--- config.mk ---
export PLATFORM = asap7
export DESIGN_NAME = pong_ball_ctrl
export DESIGN_NICKNAME = d
export VERILOG_FILES = /design/src/rtl/pong_ball_ctrl.sv
export SDC_FILE = /design/constraint.sdc
export NUM_CORES = 1
export LEC_CHECK = 0
export BUFFER_PORTS_ARGS = -buffer_cell BUFx2_ASAP7_75t_R
export CORE_MARGIN = 1.5
export CORE_UTILIZATION = 30
export CORNER = WC
export DETAILED_ROUTE_END_ITERATION = 16
export GPL_ROUTABILITY_DRIVEN = 0
export SYNTH_ARGS = -nofsm -noshare
export SYNTH_HDL_FRONTEND = slang
export SYNTH_SLANG_ARGS = --single-unit
--- constraint.sdc ---
# times in ps, capacitances in fF
create_clock -name i_Clk -period 980 [get_ports i_Clk]
set_clock_uncertainty 20 [all_clocks]
set_input_delay 147 -clock i_Clk [delete_from_list [all_inputs] [get_ports i_Clk]]
set_output_delay 147 -clock i_Clk [all_outputs]
set_load 2 [all_outputs]
--- src/rtl/pong_ball_ctrl.sv ---
// Ball position, direction and serve sequencing for a 640x480 pong field.
// All motion is committed on the last pixel of the frame so a visible frame never tears.
module pong_ball_ctrl #(
    parameter int BALL_SIZE     = 8,
    parameter int PADDLE_WIDTH  = 8,
    parameter int PADDLE_HEIGHT = 64,
    parameter int P1_X          = 16,
    parameter int P2_X          = 616,
    parameter int SPEED_DIV     = 1,
    parameter int SERVE_FRAMES  = 60
) (
    input  logic       i_Clk,
    input  logic       i_Reset_n,
    input  logic [9:0] i_H_count,
    input  logic [9:0] i_V_count,
    input  logic       i_Start,
    input  logic [9:0] i_P1_V_pos,
    input  logic [9:0] i_P2_V_pos,
    output logic       o_Draw_Ball,
    output logic [9:0] o_Ball_X,
    output logic [9:0] o_Ball_Y,
    output logic       o_P1_Score,
    output logic       o_P2_Score
);
    localparam logic [9:0]  CX        = 10'd316;
    localparam logic [9:0]  CY        = 10'd236;
    localparam logic [9:0]  X_MAX     = 10'(640 - BALL_SIZE);
    localparam logic [9:0]  Y_MAX     = 10'(480 - BALL_SIZE);
    localparam logic [9:0]  LEFT_HIT  = 10'(P1_X + PADDLE_WIDTH);
    localparam logic [9:0]  RIGHT_HIT = 10'(P2_X - BALL_SIZE);
    localparam logic [10:0] BS11      = 11'(BALL_SIZE);
    localparam logic [10:0] PH11      = 11'(PADDLE_HEIGHT);
    localparam int SW  = (SPEED_DIV > 1) ? $clog2(SPEED_DIV) : 1;
    localparam int SVW = (SERVE_FRAMES > 1) ? $clog2(SERVE_FRAMES) : 1;
    localparam logic [SW-1:0]  STEP_LAST  = SW'(SPEED_DIV - 1);
    localparam logic [SVW-1:0] SERVE_LAST = SVW'(SERVE_FRAMES - 1);

    typedef enum logic [1:0] {IDLE, PLAY, SCORED} state_t;

    state_t         state, state_nxt;
    logic [9:0]     x, y, x_nxt, y_nxt;
    logic           dx_neg, dy_neg, dx_neg_nxt, dy_neg_nxt;
    logic [SW-1:0]  step_cnt, step_nxt;
    logic [SVW-1:0] serve_cnt, serve_nxt;
    logic           p1_nxt, p2_nxt, draw_nxt;
    logic           frame_tick, ov1, ov2, hit_paddle, hit_wall;
    logic [10:0]    x11, y11, h11, v11;

    assign x11 = {1'b0, x};
    assign y11 = {1'b0, y};
    assign h11 = {1'b0, i_H_count};
    assign v11 = {1'b0, i_V_count};

    assign frame_tick = (i_H_count == 10'd799) && (i_V_count == 10'd524);
    assign ov1 = (y11 + BS11 > {1'b0, i_P1_V_pos}) && (y11 < {1'b0, i_P1_V_pos} + PH11);
    assign ov2 = (y11 + BS11 > {1'b0, i_P2_V_pos}) && (y11 < {1'b0, i_P2_V_pos} + PH11);
    assign hit_paddle = (dx_neg && x == LEFT_HIT && ov1) || (!dx_neg && x == RIGHT_HIT && ov2);
    assign hit_wall   = (dy_neg && y == 10'd0) || (!dy_neg && y == Y_MAX);
    assign draw_nxt   = (h11 >= x11) && (h11 < x11 + BS11) && (v11 >= y11) && (v11 < y11 + BS11);

    always_ff @(posedge i_Clk or negedge i_Reset_n) begin
        if (!i_Reset_n) begin
            state       <= IDLE;
            x           <= CX;
            y           <= CY;
            dx_neg      <= 1'b0;
            dy_neg      <= 1'b0;
            step_cnt    <= '0;
            serve_cnt   <= '0;
            o_Draw_Ball <= 1'b0;
            o_P1_Score  <= 1'b0;
            o_P2_Score  <= 1'b0;
        end else begin
            state       <= state_nxt;
            x           <= x_nxt;
            y           <= y_nxt;
            dx_neg      <= dx_neg_nxt;
            dy_neg      <= dy_neg_nxt;
            step_cnt    <= step_nxt;
            serve_cnt   <= serve_nxt;
            o_Draw_Ball <= draw_nxt;
            o_P1_Score  <= p1_nxt;
            o_P2_Score  <= p2_nxt;
        end
    end

    always_comb begin
        state_nxt  = state;
        x_nxt      = x;
        y_nxt      = y;
        dx_neg_nxt = dx_neg;
        dy_neg_nxt = dy_neg;
        step_nxt   = step_cnt;
        serve_nxt  = serve_cnt;
        p1_nxt     = 1'b0;
        p2_nxt     = 1'b0;
        if (frame_tick) begin
            if (state != IDLE && !i_Start) begin
                state_nxt  = IDLE;
                x_nxt      = CX;
                y_nxt      = CY;
                dx_neg_nxt = 1'b0;
                dy_neg_nxt = 1'b0;
                step_nxt   = '0;
                serve_nxt  = '0;
            end else begin
                case (state)
                    IDLE: if (i_Start) begin
                        state_nxt = PLAY;
                        step_nxt  = '0;
                    end
                    PLAY: begin
                        step_nxt = (step_cnt == STEP_LAST) ? '0 : step_cnt + 1'b1;
                        if (step_cnt == STEP_LAST) begin
                            if ((dx_neg && x == 10'd0) || (!dx_neg && x == X_MAX)) begin
                                // Serve direction is loaded now; SCORED never moves the ball.
                                p2_nxt     = dx_neg;
                                p1_nxt     = !dx_neg;
                                state_nxt  = SCORED;
                                serve_nxt  = '0;
                                x_nxt      = CX;
                                y_nxt      = CY;
                                dx_neg_nxt = !dx_neg;
                                dy_neg_nxt = 1'b0;
                            end else begin
                                dx_neg_nxt = dx_neg ^ hit_paddle;
                                dy_neg_nxt = dy_neg ^ hit_wall;
                                x_nxt = dx_neg_nxt ? x - 10'd1 : x + 10'd1;
                                y_nxt = dy_neg_nxt ? y - 10'd1 : y + 10'd1;
                            end
                        end
                    end
                    SCORED: begin
                        if (serve_cnt == SERVE_LAST) begin
                            state_nxt = PLAY;
                            serve_nxt = '0;
                            step_nxt  = '0;
                        end else begin
                            serve_nxt = serve_cnt + 1'b1;
                        end
                    end
                    default: state_nxt = IDLE;
                endcase
            end
        end
    end

    assign o_Ball_X = x;
    assign o_Ball_Y = y;
endmodule

==> results.md, run 1 <==
* Outcome: finished clean
* Critical Path Sink Type: register
* DRC violations left at 0
* Worst Setup Start Kind: register
* Post-DP Area at roughly 69 sq um
* Die area at approximately 300 sq um
* Post-CTS Setup Repair Bufs at 0
* Final setup TNS at 0 ps
* Most common cell after layout, fill and taps aside: BUFx2
* Cts bufs inserted at 5
* Clock slew at reported path FFs at slightly above 30 ps
* Global Route Usage Sum at 6.08%
* Via Count at 5130
* Share of cells above drive strength 1 at between 40% and 50%
* ANT nets after route at 0
* Worst r2r dst: o_Ball_X[9]
* CP Max Fanout at 19
* Peak supply drop at 0.375 mV
* Post-CTS sizing at 0
* Largest net degree at the start of global routing at 21
* Slew @ Worst Pin at approximately 230 ps
* Critical Path RT at approximately 1000 ps
* Critical-path top delay cell: OR5x1
* Layout Cells excl Fill at between 600 and 700
* Worst skew pair latency at ~80 ps
* Overflow after GRT at 0
* Fillers at between 900 and 1000
* Sequential element share of the synthesized area at between 20% and 30%
* Drt pass-1 iters at 4
* Max incr delay on CP at approximately 100 ps
* Mean post-synth cell area at 0.121 sq um
* F_max at approximately 1100 MHz
* # rows at 52
* Chip width at between 15 and 20 microns
* Synth area leader: DFFASRHQNx1
* Wire length per cell at between 2 and 2.5 microns
* M4 WL at between 100 and 150 microns
* DRT iter0 DRCs at roughly 130
* Cell area after synthesis at 61.5 sq um
* Arrival @ worst endpoint at about 900 ps
* Synth Register Bits at 33
* Via-to-Cell Ratio at roughly 7.4
* Final #Nets at roughly 630
* Reg2reg start: o_Ball_Y[5]
* R2R cell count at 12
* Most frequent cells in the layout: BUFx2 (79), INVx1 (51), AO21x1 (37)
* Commonest register cell after synthesis: DFFASRHQNx1
* Post-synth top area share at around a fifth
* Core area at between 200 and 250 sq um
* Antenna Cells at 0
* Final period util at between 80% and 90%
* Final Max Slew Viols at 0
* Reg-to-reg slack, setup at between 100 and 150 ps
* Clock Tree Buf Depth at 2
* Clock Sinks at 33
* Final setup fails at 0
* Ports at 66
* M3 wire len at roughly 740 microns
* M2 WL at ~600 microns
* Synth Instances at around 510
* Synth cell types at 42
* Unrepaired setup endpoints after global routing: no
* Cell area after layout at 69.5 sq um
* Routed WL at between 1500 and 2000 microns
* Number of global-route vias before repair at 4633
* Root buf cell: BUFx4
* Critical path class: register to register
* First-pass GRT wire length at 2420 microns
* Hold_ws at about 58 ps
* FFs w/ async S/R, synth at 100%
* Area grow syn2layout at 13.0%
* Warnings from Yosys at 1
* Port Buffers at 65
* # placed instances at 685
* Fin crit period at 873 ps
* CTS tree: built
* Min-Delay Path Class: primary input to async pin
* Static leakage at between 800 and 900 nW
* Relative slew slack at 27.9%
* DP Wirelength at between 1000 and 1500 microns
* Crit path cell chain: BUFx2 > OR5x1 > XNOR2x1 > OR2x2 > OA211x2 > OR2x2 > OR4x1 > OA211x2 > OA21x2 > OR5x1 > NAND2x1 > AO22x2
* Synth area leaders: DFFASRHQNx1 (20%), MAJx2 (6.6%), AO21x1 (5.3%)
* Starting Density at between 30 and 40%
* Fin. Hold Viols at 0
* Die span in y at roughly 17 microns
* Max cap viols at 0
* CTS H-tree depth at 2
* # hold bufs at CTS at 0
* Total power per unit cell area at about 850 mW/mm^2
cell type report:
class,count,area (sq um),share of cell area (%)
clock buffers,7,0.758,1.09
inverters,52,2.29,3.29
multi-input cells,384,43.7,62.9
flip-flops and latches,33,12.5,18.0
well taps,104,3.03,4.37
tie cells,33,1.44,2.08
repair buffers,79,5.77,8.31
worst max path at each step:
stage | from | end | slack [ps] | cells past startpoint
2_1_floorplan | o_Ball_Y[5] | o_Ball_Y[9] | 8 | 20
4_1_cts | o_Ball_Y[5] | o_Ball_X[9] | 109 | 12
5_1_grt | o_Ball_Y[4] | o_Ball_Y[9] | 85 | 16
3_3_place_gp | o_Ball_Y[5] | o_Ball_X[9] | 120 | 12
3_5_place_dp | o_Ball_Y[5] | o_Ball_X[9] | 113 | 12
6_report | o_Ball_Y[5] | o_Ball_X[9] | 107 | 12
power breakdown:
part           total, mW  internal (mW)  switching [mW]
Combinational     0.0181        0.00907         0.00830
Sequential        0.0199         0.0198      0.00000764
Clock             0.0208         0.0106          0.0102
logic make-up (layout without fill, tap and decap cells):
family,after synthesis,count (layout),synth area share (%)
simple gates,176,176,26.6
compound gates,144,144,29.0
flops,33,33,20.4
fa+ha+maj,34,34,7.62
buf+inv,89,138,8.52
xor+xnor,30,30,7.85
other cells,1,33,0.0712
state kept, by name (all words and copies together), names as in the netlist:
register,flops
o_P2_Score,1
dy_neg,1
state,2
serve_cnt,6
o_Ball_Y,10
dx_neg,1
o_Ball_X,10
o_P1_Score,1
o_Draw_Ball,1
worst max-delay path: cells and delay by family (launching register included):
family / cells / cell delay [ps]
xor gates and xnor gates: 1 / 61
AOI/OAI and AO/OA: 4 / 224
and+or+nand+nor: 6 / 369
buffers and inverters: 1 / 71
DFF: 1 / 93
synth_stat cells (2+ instances only):
cell	instances
AND2x2	26
AND3x1	28
AND4x1	14
AND5x1	6
AO21x1	37
AO221x1	10
AO222x2	3
AO22x1	4
AO31x2	6
AO32x1	3
AOI211x1	8
AOI21x1	6
AOI221x1	3
AOI22x1	3
BUFx2	31
BUFx3	3
BUFx6f	3
DFFASRHQNx1	33
FAx1	3
INVx1	52
MAJx2	31
NAND2x1	27
NAND3x1	2
NOR2x1	19
NOR3x1	2
OA211x2	9
OA21x2	31
OA22x2	6
OAI21x1	8
OAI22x1	4
OR2x2	17
OR3x1	21
OR4x1	10
OR5x1	3
XNOR2x2	15
XOR2x2	14
through the flow:
stage          utilization (%)  power (mW)  setup slack (ps)
2_1_floorplan                -      0.0328              7.98
3_3_place_gp              34.3      0.0383               120
3_5_place_dp              34.3      0.0385               113
4_1_cts                   34.7      0.0592               109
5_1_grt                   34.7      0.0610              85.3
6_report                  34.7      0.0588               107
metal layers:
layer	GRT usage, %	share of wire [%]
M2	14.2	39
M3	12.2	48
M4	1.68	9.6
M5	1.37	3.2
M6	0	0.065
M7	0	0
Power figures use the tool's default switching activity.
==> run 2, diff against run 1 <==
==> constraint.sdc (replaced) <==
# times in ps, capacitances in fF
create_clock -name i_Clk -period 1105 [get_ports i_Clk]
set_clock_uncertainty 20 [all_clocks]
set_input_delay 165.75 -clock i_Clk [delete_from_list [all_inputs] [get_ports i_Clk]]
set_output_delay 165.75 -clock i_Clk [all_outputs]
set_load 2 [all_outputs]
==> run 2 against run 1 <==
Die area unchanged. Critical path depth up 4. Global-route usage down 0.17 points. Design area down 0.31%. Flip-flop and latch count unchanged. Register-to-register slack better by 99 ps. Worst setup slack better by 99 ps. Clock-buffer cell count down 1. Sequential share of layout area up 0.057 points. Non-clock buffer count down 3. Utilization down 0.11 points. Critical path type unchanged.
==> results.md, run 2 (synthesized netlist as in run 1, its figures left out) <==
* Via-to-Cell Ratio at 7.30 (was 7.41)
* Total power at 0.0528 mW (was 0.0588 mW)
* Static leakage at 800 nW (was 807 nW)
* Critical Path Sink Type: register (unchanged)
* Final #Nets at 631 (was 634)
* Final core utilization at 34.6% (was 34.7%)
* Core area at 200 sq um (unchanged)
* Routed WL at 1510 microns (was 1540 microns)
* Wire length per cell at 2.19 microns (was 2.23 microns)
* Final setup TNS at 0 ps (unchanged)
* Reg2reg start: o_Ball_Y[4] (was o_Ball_Y[5])
* R2R cell count at 16 (was 12)
* Net switching power at 0.0167 mW (was 0.0185 mW)
* Via Count at 5029 (was 5130)
* Relative slew slack at 13.1% (was 27.9%)
* Clock slew at reported path FFs at 32 ps (was 31 ps)
* Critical path origin: o_Ball_Y[4] (was o_Ball_Y[5])
* Max cap viols at 0 (unchanged)
* CP Max Fanout at 20 (was 19)
* ANT nets after route at 0 (unchanged)
* Root buf cell: BUFx4 (unchanged)
* First-pass GRT wire length at 2350 microns (was 2420 microns)
* DRT iter0 DRCs at 118 (was 128)
* Worst skew pair latency at 79 ps (about the same)
* Clock Tree Buf Depth at 2 (unchanged)
* Final setup fails at 0 (unchanged)
* Number of global-route vias before repair at 4562 (was 4633)
* Overflow after GRT at 0 (unchanged)
* Final Max Slew Viols at 0 (unchanged)
* Flop pwr share at 33.4% (was 33.8%)
* Clock power share at 36.1% (was 35.4%)
* Ports at 66 (unchanged)
* Family with the most delay on the worst path: adder cells (was simple AND/OR/NAND/NOR gates)
* Fin. Hold Viols at 0 (unchanged)
* Hold_ws at 74.8 ps (was 58.4 ps)
* Total power per unit cell area at 762 mW/mm^2 (was 847 mW/mm^2)
* Min-Delay Path Class: primary input to async pin (unchanged)
* Area grow syn2layout at 12.7% (was 13.0%)
* Share of cells above drive strength 1 at 41.9% (was 42.3%)
* Logic pwr share at 30.4% (was 30.8%)
* Chip width at 17.3 microns (unchanged)
* CTS tree: built (unchanged)
* Final period util at 81.4% (was 89.1%)
* Int Pwr at 0.0353 mW (was 0.0395 mW)
* Fin crit period at 900 ps (was 873 ps)
* Max incr delay on CP at 95 ps (was 100 ps)
* Outcome: finished clean (unchanged)
* DRC violations left at 0 (unchanged)
* Sw Ratio at 31.7% (was 31.4%)
* Critical path class: register to register (unchanged)
* Worst Setup Start Kind: register (unchanged)
* Critical path's most frequent cell: FAx1
* Crit path cell chain: BUFx2 > AND2x2 > AND4x1 > OAI22x1 > INVx1 > MAJx2 > FAx1 > INVx1 > OR4x1 > AO21x1 > OA21x2 > FAx1 > FAx1 > XNOR2x2 > AND3x1 > AO21x1 (was BUFx2 > OR5x1 > XNOR2x1 > OR2x2 > OA211x2 > OR2x2 > OR4x1 > OA211x2 > OA21x2 > OR5x1 > NAND2x1 > AO22x2)
* # rows at 52 (unchanged)
* Crit path buf inv count at 3 (was 1)
* Largest net degree at the start of global routing at 21 (unchanged)
* Antenna Cells at 0 (unchanged)
* # hold bufs at CTS at 0 (unchanged)
* Critical path depth at 16 (was 12)
* Starting Density at 30.7% (unchanged)
* Die span in y at 17.3 microns (unchanged)
* DP Wirelength at 1230 microns (was 1240 microns)
* Clock Sinks at 33 (unchanged)
* Port Buffers at 65 (unchanged)
* Post-CTS sizing at 0 (unchanged)
* Arrival @ worst endpoint at 930 ps (was 904 ps)
* F_max at 1110 MHz (was 1150 MHz)
* CTS H-tree depth at 2 (unchanged)
* Die area at 300 sq um (unchanged)
* Unrepaired setup endpoints after global routing: no (unchanged)
* Peak supply drop at 0.314 mV (was 0.375 mV)
* Most frequent cells in the layout: BUFx2 (76), INVx1 (52), AO21x1 (37) (was BUFx2 (79), INVx1 (51), AO21x1 (37))
* Critical Path RT at 1135 ps (was 1011 ps)
* Most common cell after layout, fill and taps aside: BUFx2 (unchanged)
* Post-CTS Setup Repair Bufs at 0 (unchanged)
* Cts bufs inserted at 5 (unchanged)
* Drt pass-1 iters at 3 (was 4)
* Global Route Usage Sum at 5.91% (was 6.08%)
* Critical-path top delay cell: DFFASRHQNx1 (was OR5x1)
* Slew @ Worst Pin at 278 ps (was 231 ps)
-- run 2: cell count changes in the layout (fill, tap and decap cells not counted) --
cell	delta
BUFx3	-1
INVx1	+1
BUFx10	+1
BUFx8	-1
INVx3	+1
INVx2	-1
BUFx2	-3
-- run 2: final timing paths --
path                           endpoint  slack, ps
min in group i_Clk               dy_neg         78
min reg2reg                      dy_neg         78
min                        serve_cnt[5]         75
max                         o_Ball_Y[9]        205
max reg2reg                 o_Ball_Y[9]        205
max in group asynchronous   o_Ball_X[8]        805
-- run 2: metrics by stage --
step | cells | setup WS [ps] | cell area [sq um]
floorplan | 539 | 110 | 62.9
global placement | 682 | 224 | 68.5
detailed placement | 682 | 208 | 68.5
CTS | 689 | 205 | 69.3
global route | 689 | 177 | 69.3
finish | 689 | 205 | 69.3
-- run 2: area by class of cell --
type | count | area [sq um]
fill | 1005 | 131
timing repair buffer | 76 | 5.54
clock buffer | 6 | 0.714
inverter | 52 | 2.27
tie | 33 | 1.44
multi-input combinational | 384 | 43.7
clock inverter | 1 | 0.0729
sequential | 33 | 12.5
tap | 104 | 3.03
-- run 2: power by group through the flow --
stage               Clock, mW  Sequential [mW]  Combinational (mW)
floorplan                   0           0.0182              0.0110
global placement            0           0.0182              0.0158
detailed placement          0           0.0182              0.0160
CTS                    0.0195           0.0176              0.0161
global route           0.0203           0.0176              0.0168
finish                 0.0191           0.0176              0.0161
-- run 2: layer usage --
metal  vias up  share of wire [%]  wire length, microns  global-route usage (%)
M1        1934                  -                     -                       -
M2        2769                 40                   601                    13.9
M3         274                 48                   727                    12.0
M4          52                8.4                   126                    1.38
M5           0                3.3                    50                    1.37
M6           0                  0                     0                       0
M7           -                  0                     0                       0
-- run 2: worst reg2reg max path: stages, from the launching register on --
cell         delay [ps]
DFFASRHQNx1          95
BUFx2                73
AND2x2               61
AND4x1               35
OAI22x1              24
INVx1                59
MAJx2                63
FAx1                 55
INVx1                40
OR4x1                62
AO21x1               33
OA21x2               30
FAx1                 49
FAx1                 54
XNOR2x2              55
AND3x1               37
AO21x1               26
==> run 3, diff against run 2 <==
==> constraint.sdc (replaced) <==
# times in ps, capacitances in fF
create_clock -name i_Clk -period 920 [get_ports i_Clk]
set_clock_uncertainty 20 [all_clocks]
set_input_delay 138 -clock i_Clk [delete_from_list [all_inputs] [get_ports i_Clk]]
set_output_delay 138 -clock i_Clk [all_outputs]
set_load 2 [all_outputs]
==> run 3 against run 2 <==
Non-clock buffer count grew 5. Register-to-register slack lost 160 ps. Design area grew 0.95%. Die area is the same. Clock power grew 21%. Largest cell class unchanged.
==> results.md, run 3 (synthesized netlist as in run 1, its figures left out) <==
* Slew @ Worst Pin at 233 ps (was 278 ps)
* Most common cell after layout, fill and taps aside: BUFx2 (unchanged)
* DRT iter0 DRCs at 91 (was 118)
* Critical Path RT at 953 ps (was 1135 ps)
* Relative slew slack at 27.2% (was 13.1%)
* Via-to-Cell Ratio at 7.43 (was 7.30)
* Final setup margin at 45.2 ps (was 205 ps)
* Unrepaired setup endpoints after global routing: no (unchanged)
* Final setup TNS at 0 ps (unchanged)
* # rows at 52 (unchanged)
* Post-CTS sizing at 0 (unchanged)
* Reg-to-reg slack, setup at 45 ps (was 205 ps)
* Most frequent cells in the layout: BUFx2 (82), INVx1 (51), AO21x1 (37) (was BUFx2 (76), INVx1 (52), AO21x1 (37))
* Outcome: finished clean (unchanged)
* Chip width at 17.3 microns (unchanged)
* Core area at 200 sq um (unchanged)
* DP Wirelength at 1240 microns (was 1230 microns)
* Total power per unit cell area at 910 mW/mm^2 (was 762 mW/mm^2)
* Seq. cell area at 12.5 sq um (unchanged)
* Final core utilization at 34.9% (was 34.6%)
* # hold bufs at CTS at 0 (unchanged)
* Via Count at 5165 (was 5029)
* Overflow after GRT at 0 (unchanged)
* CTS tree: built (unchanged)
* Critical Path Sink Type: register (unchanged)
* F_max at 1140 MHz (was 1110 MHz)
* M2 WL at 597 microns (was 601 microns)
* Wire length per cell at 2.23 microns (was 2.19 microns)
* Critical-path top delay cell: DFFASRHQNx1 (unchanged)
* CP Max Fanout at 19 (was 20)
* Worst skew pair latency at 80 ps (was 79 ps)
* CTS H-tree depth at 2 (unchanged)
* Final setup fails at 0 (unchanged)
* Max layer used: M5 (unchanged)
* Post-CTS Setup Repair Bufs at 0 (unchanged)
* Critical path origin: o_Ball_Y[5] (was o_Ball_Y[4])
* Largest net degree at the start of global routing at 21 (unchanged)
* Clock slew at reported path FFs at 31 ps (was 32 ps)
* Hold_ws at 50.7 ps (was 74.8 ps)
* Crit path buf inv count at 1 (was 3)
* DP Worst Slack at 47.5 ps (was 208 ps)
* M4 WL at 124 microns (was 126 microns)
* DRC violations left at 0 (unchanged)
* M3 wire len at 774 microns (was 727 microns)
* Min-Delay Path Class: primary input to async pin (unchanged)
* Clock Tree Buf Depth at 2 (unchanged)
* Starting Density at 30.7% (unchanged)
* Die area at 300 sq um (unchanged)
* Arrival @ worst endpoint at 908 ps (was 930 ps)
* Max incr delay on CP at 100 ps (was 95 ps)
* Worst Setup Start Kind: register (unchanged)
* Fillers at 986 (was 1005)
* Final Max Slew Viols at 0 (unchanged)
* Final #Nets at 636 (was 631)
* Critical path class: register to register (unchanged)
* Ports at 66 (unchanged)
* Worst r2r dst: o_Ball_X[9] (was o_Ball_Y[9])
* Root buf cell: BUFx4 (unchanged)
* Clock Sinks at 33 (unchanged)
* Area grow syn2layout at 13.8% (was 12.7%)
* Die span in y at 17.3 microns (unchanged)
* Share of cells above drive strength 1 at 42.8% (was 41.9%)
* Static leakage at 816 nW (was 800 nW)
* Fin. Hold Viols at 0 (unchanged)
* Peak supply drop at 0.367 mV (was 0.314 mV)
* Cts bufs inserted at 5 (unchanged)
* Crit path cell chain: BUFx2 > OR5x1 > XNOR2x1 > OR2x2 > OA211x2 > OR2x2 > OR4x1 > OA211x2 > OA21x2 > OR5x1 > NAND2x1 > AO22x2 (was BUFx2 > AND2x2 > AND4x1 > OAI22x1 > INVx1 > MAJx2 > FAx1 > INVx1 > OR4x1 > AO21x1 > OA21x2 > FAx1 > FAx1 > XNOR2x2 > AND3x1 > AO21x1)
* Max cap viols at 0 (unchanged)
* Global Route Usage Sum at 6.03% (was 5.91%)
* Drt pass-1 iters at 4 (was 3)
* Antenna Cells at 0 (unchanged)
* Total power at 0.0637 mW (was 0.0528 mW)
* Routed WL at 1550 microns (was 1510 microns)
* Final period util at 95.1% (was 81.4%)
* Family with the most delay on the worst path: simple AND/OR/NAND/NOR gates (was adder cells)
* Fin crit period at 875 ps (was 900 ps)
* R2R cell count at 12 (was 16)
* Area of the multi-input gates at 43.8 sq um (was 43.7 sq um)
* First-pass GRT wire length at 2380 microns (was 2350 microns)
* Reg2reg start: o_Ball_Y[5] (was o_Ball_Y[4])
* Port Buffers at 65 (unchanged)
* Number of global-route vias before repair at 4619 (was 4562)
* ANT nets after route at 0 (unchanged)
## run 3: cell types whose count changed in the layout (fill, tap and decap cells not counted)
cell | previous run | this run
INVx1 | 52 | 51
BUFx8 | 0 | 1
BUFx10 | 1 | 0
BUFx2 | 76 | 82
AND5x2 | 0 | 1
AND5x1 | 6 | 5
INVx6 | 0 | 1
## run 3: worst max-delay path by stage
stage	to	slack, ps	depth (start not counted)
after floorplan	o_Ball_Y[9]	0.8	19
after global placement	o_Ball_X[9]	60	12
after detailed placement	o_Ball_X[9]	47	12
after CTS	o_Ball_X[9]	44	12
after global routing	o_Ball_X[9]	26	12
final	o_Ball_X[9]	45	12
## run 3: routing by layer
layer | track usage [%] | up-vias
M2 | 13.6 | 2900
M5 | 1.32 | 0
M3 | 12.4 | 271
M7 | 0 | -
M4 | 1.77 | 50
M6 | 0 | 0
M1 | - | 1944
## run 3: cell type report
cell class,instances,share of cell area (%)
tap,104,4.34
timing repair buffer,81,8.45
clock buffer,7,1.08
clock inverter,1,0.104
multi-input combinational,384,62.7
tie,33,2.06
inverter,52,3.36
sequential,33,17.9
## run 3: report_power, final
| part | total (mW) | switching, mW | internal (mW) | leakage [nW] |
|---|---|---|---|---|
| Sequential | 0.0212 | 0.00000794 | 0.0211 | 72.2 |
| Clock | 0.0232 | 0.0115 | 0.0117 | 13.6 |
| Combinational | 0.0192 | 0.00884 | 0.00966 | 730 |
| Total | 0.0637 | 0.0204 | 0.0425 | 816 |
## run 3: stage by stage
step	instance area (sq um)	instances
global placement	69.1	687
global route	69.9	695
detailed placement	69.1	687
CTS	69.9	695
floorplan	63.2	539
finish	69.9	695
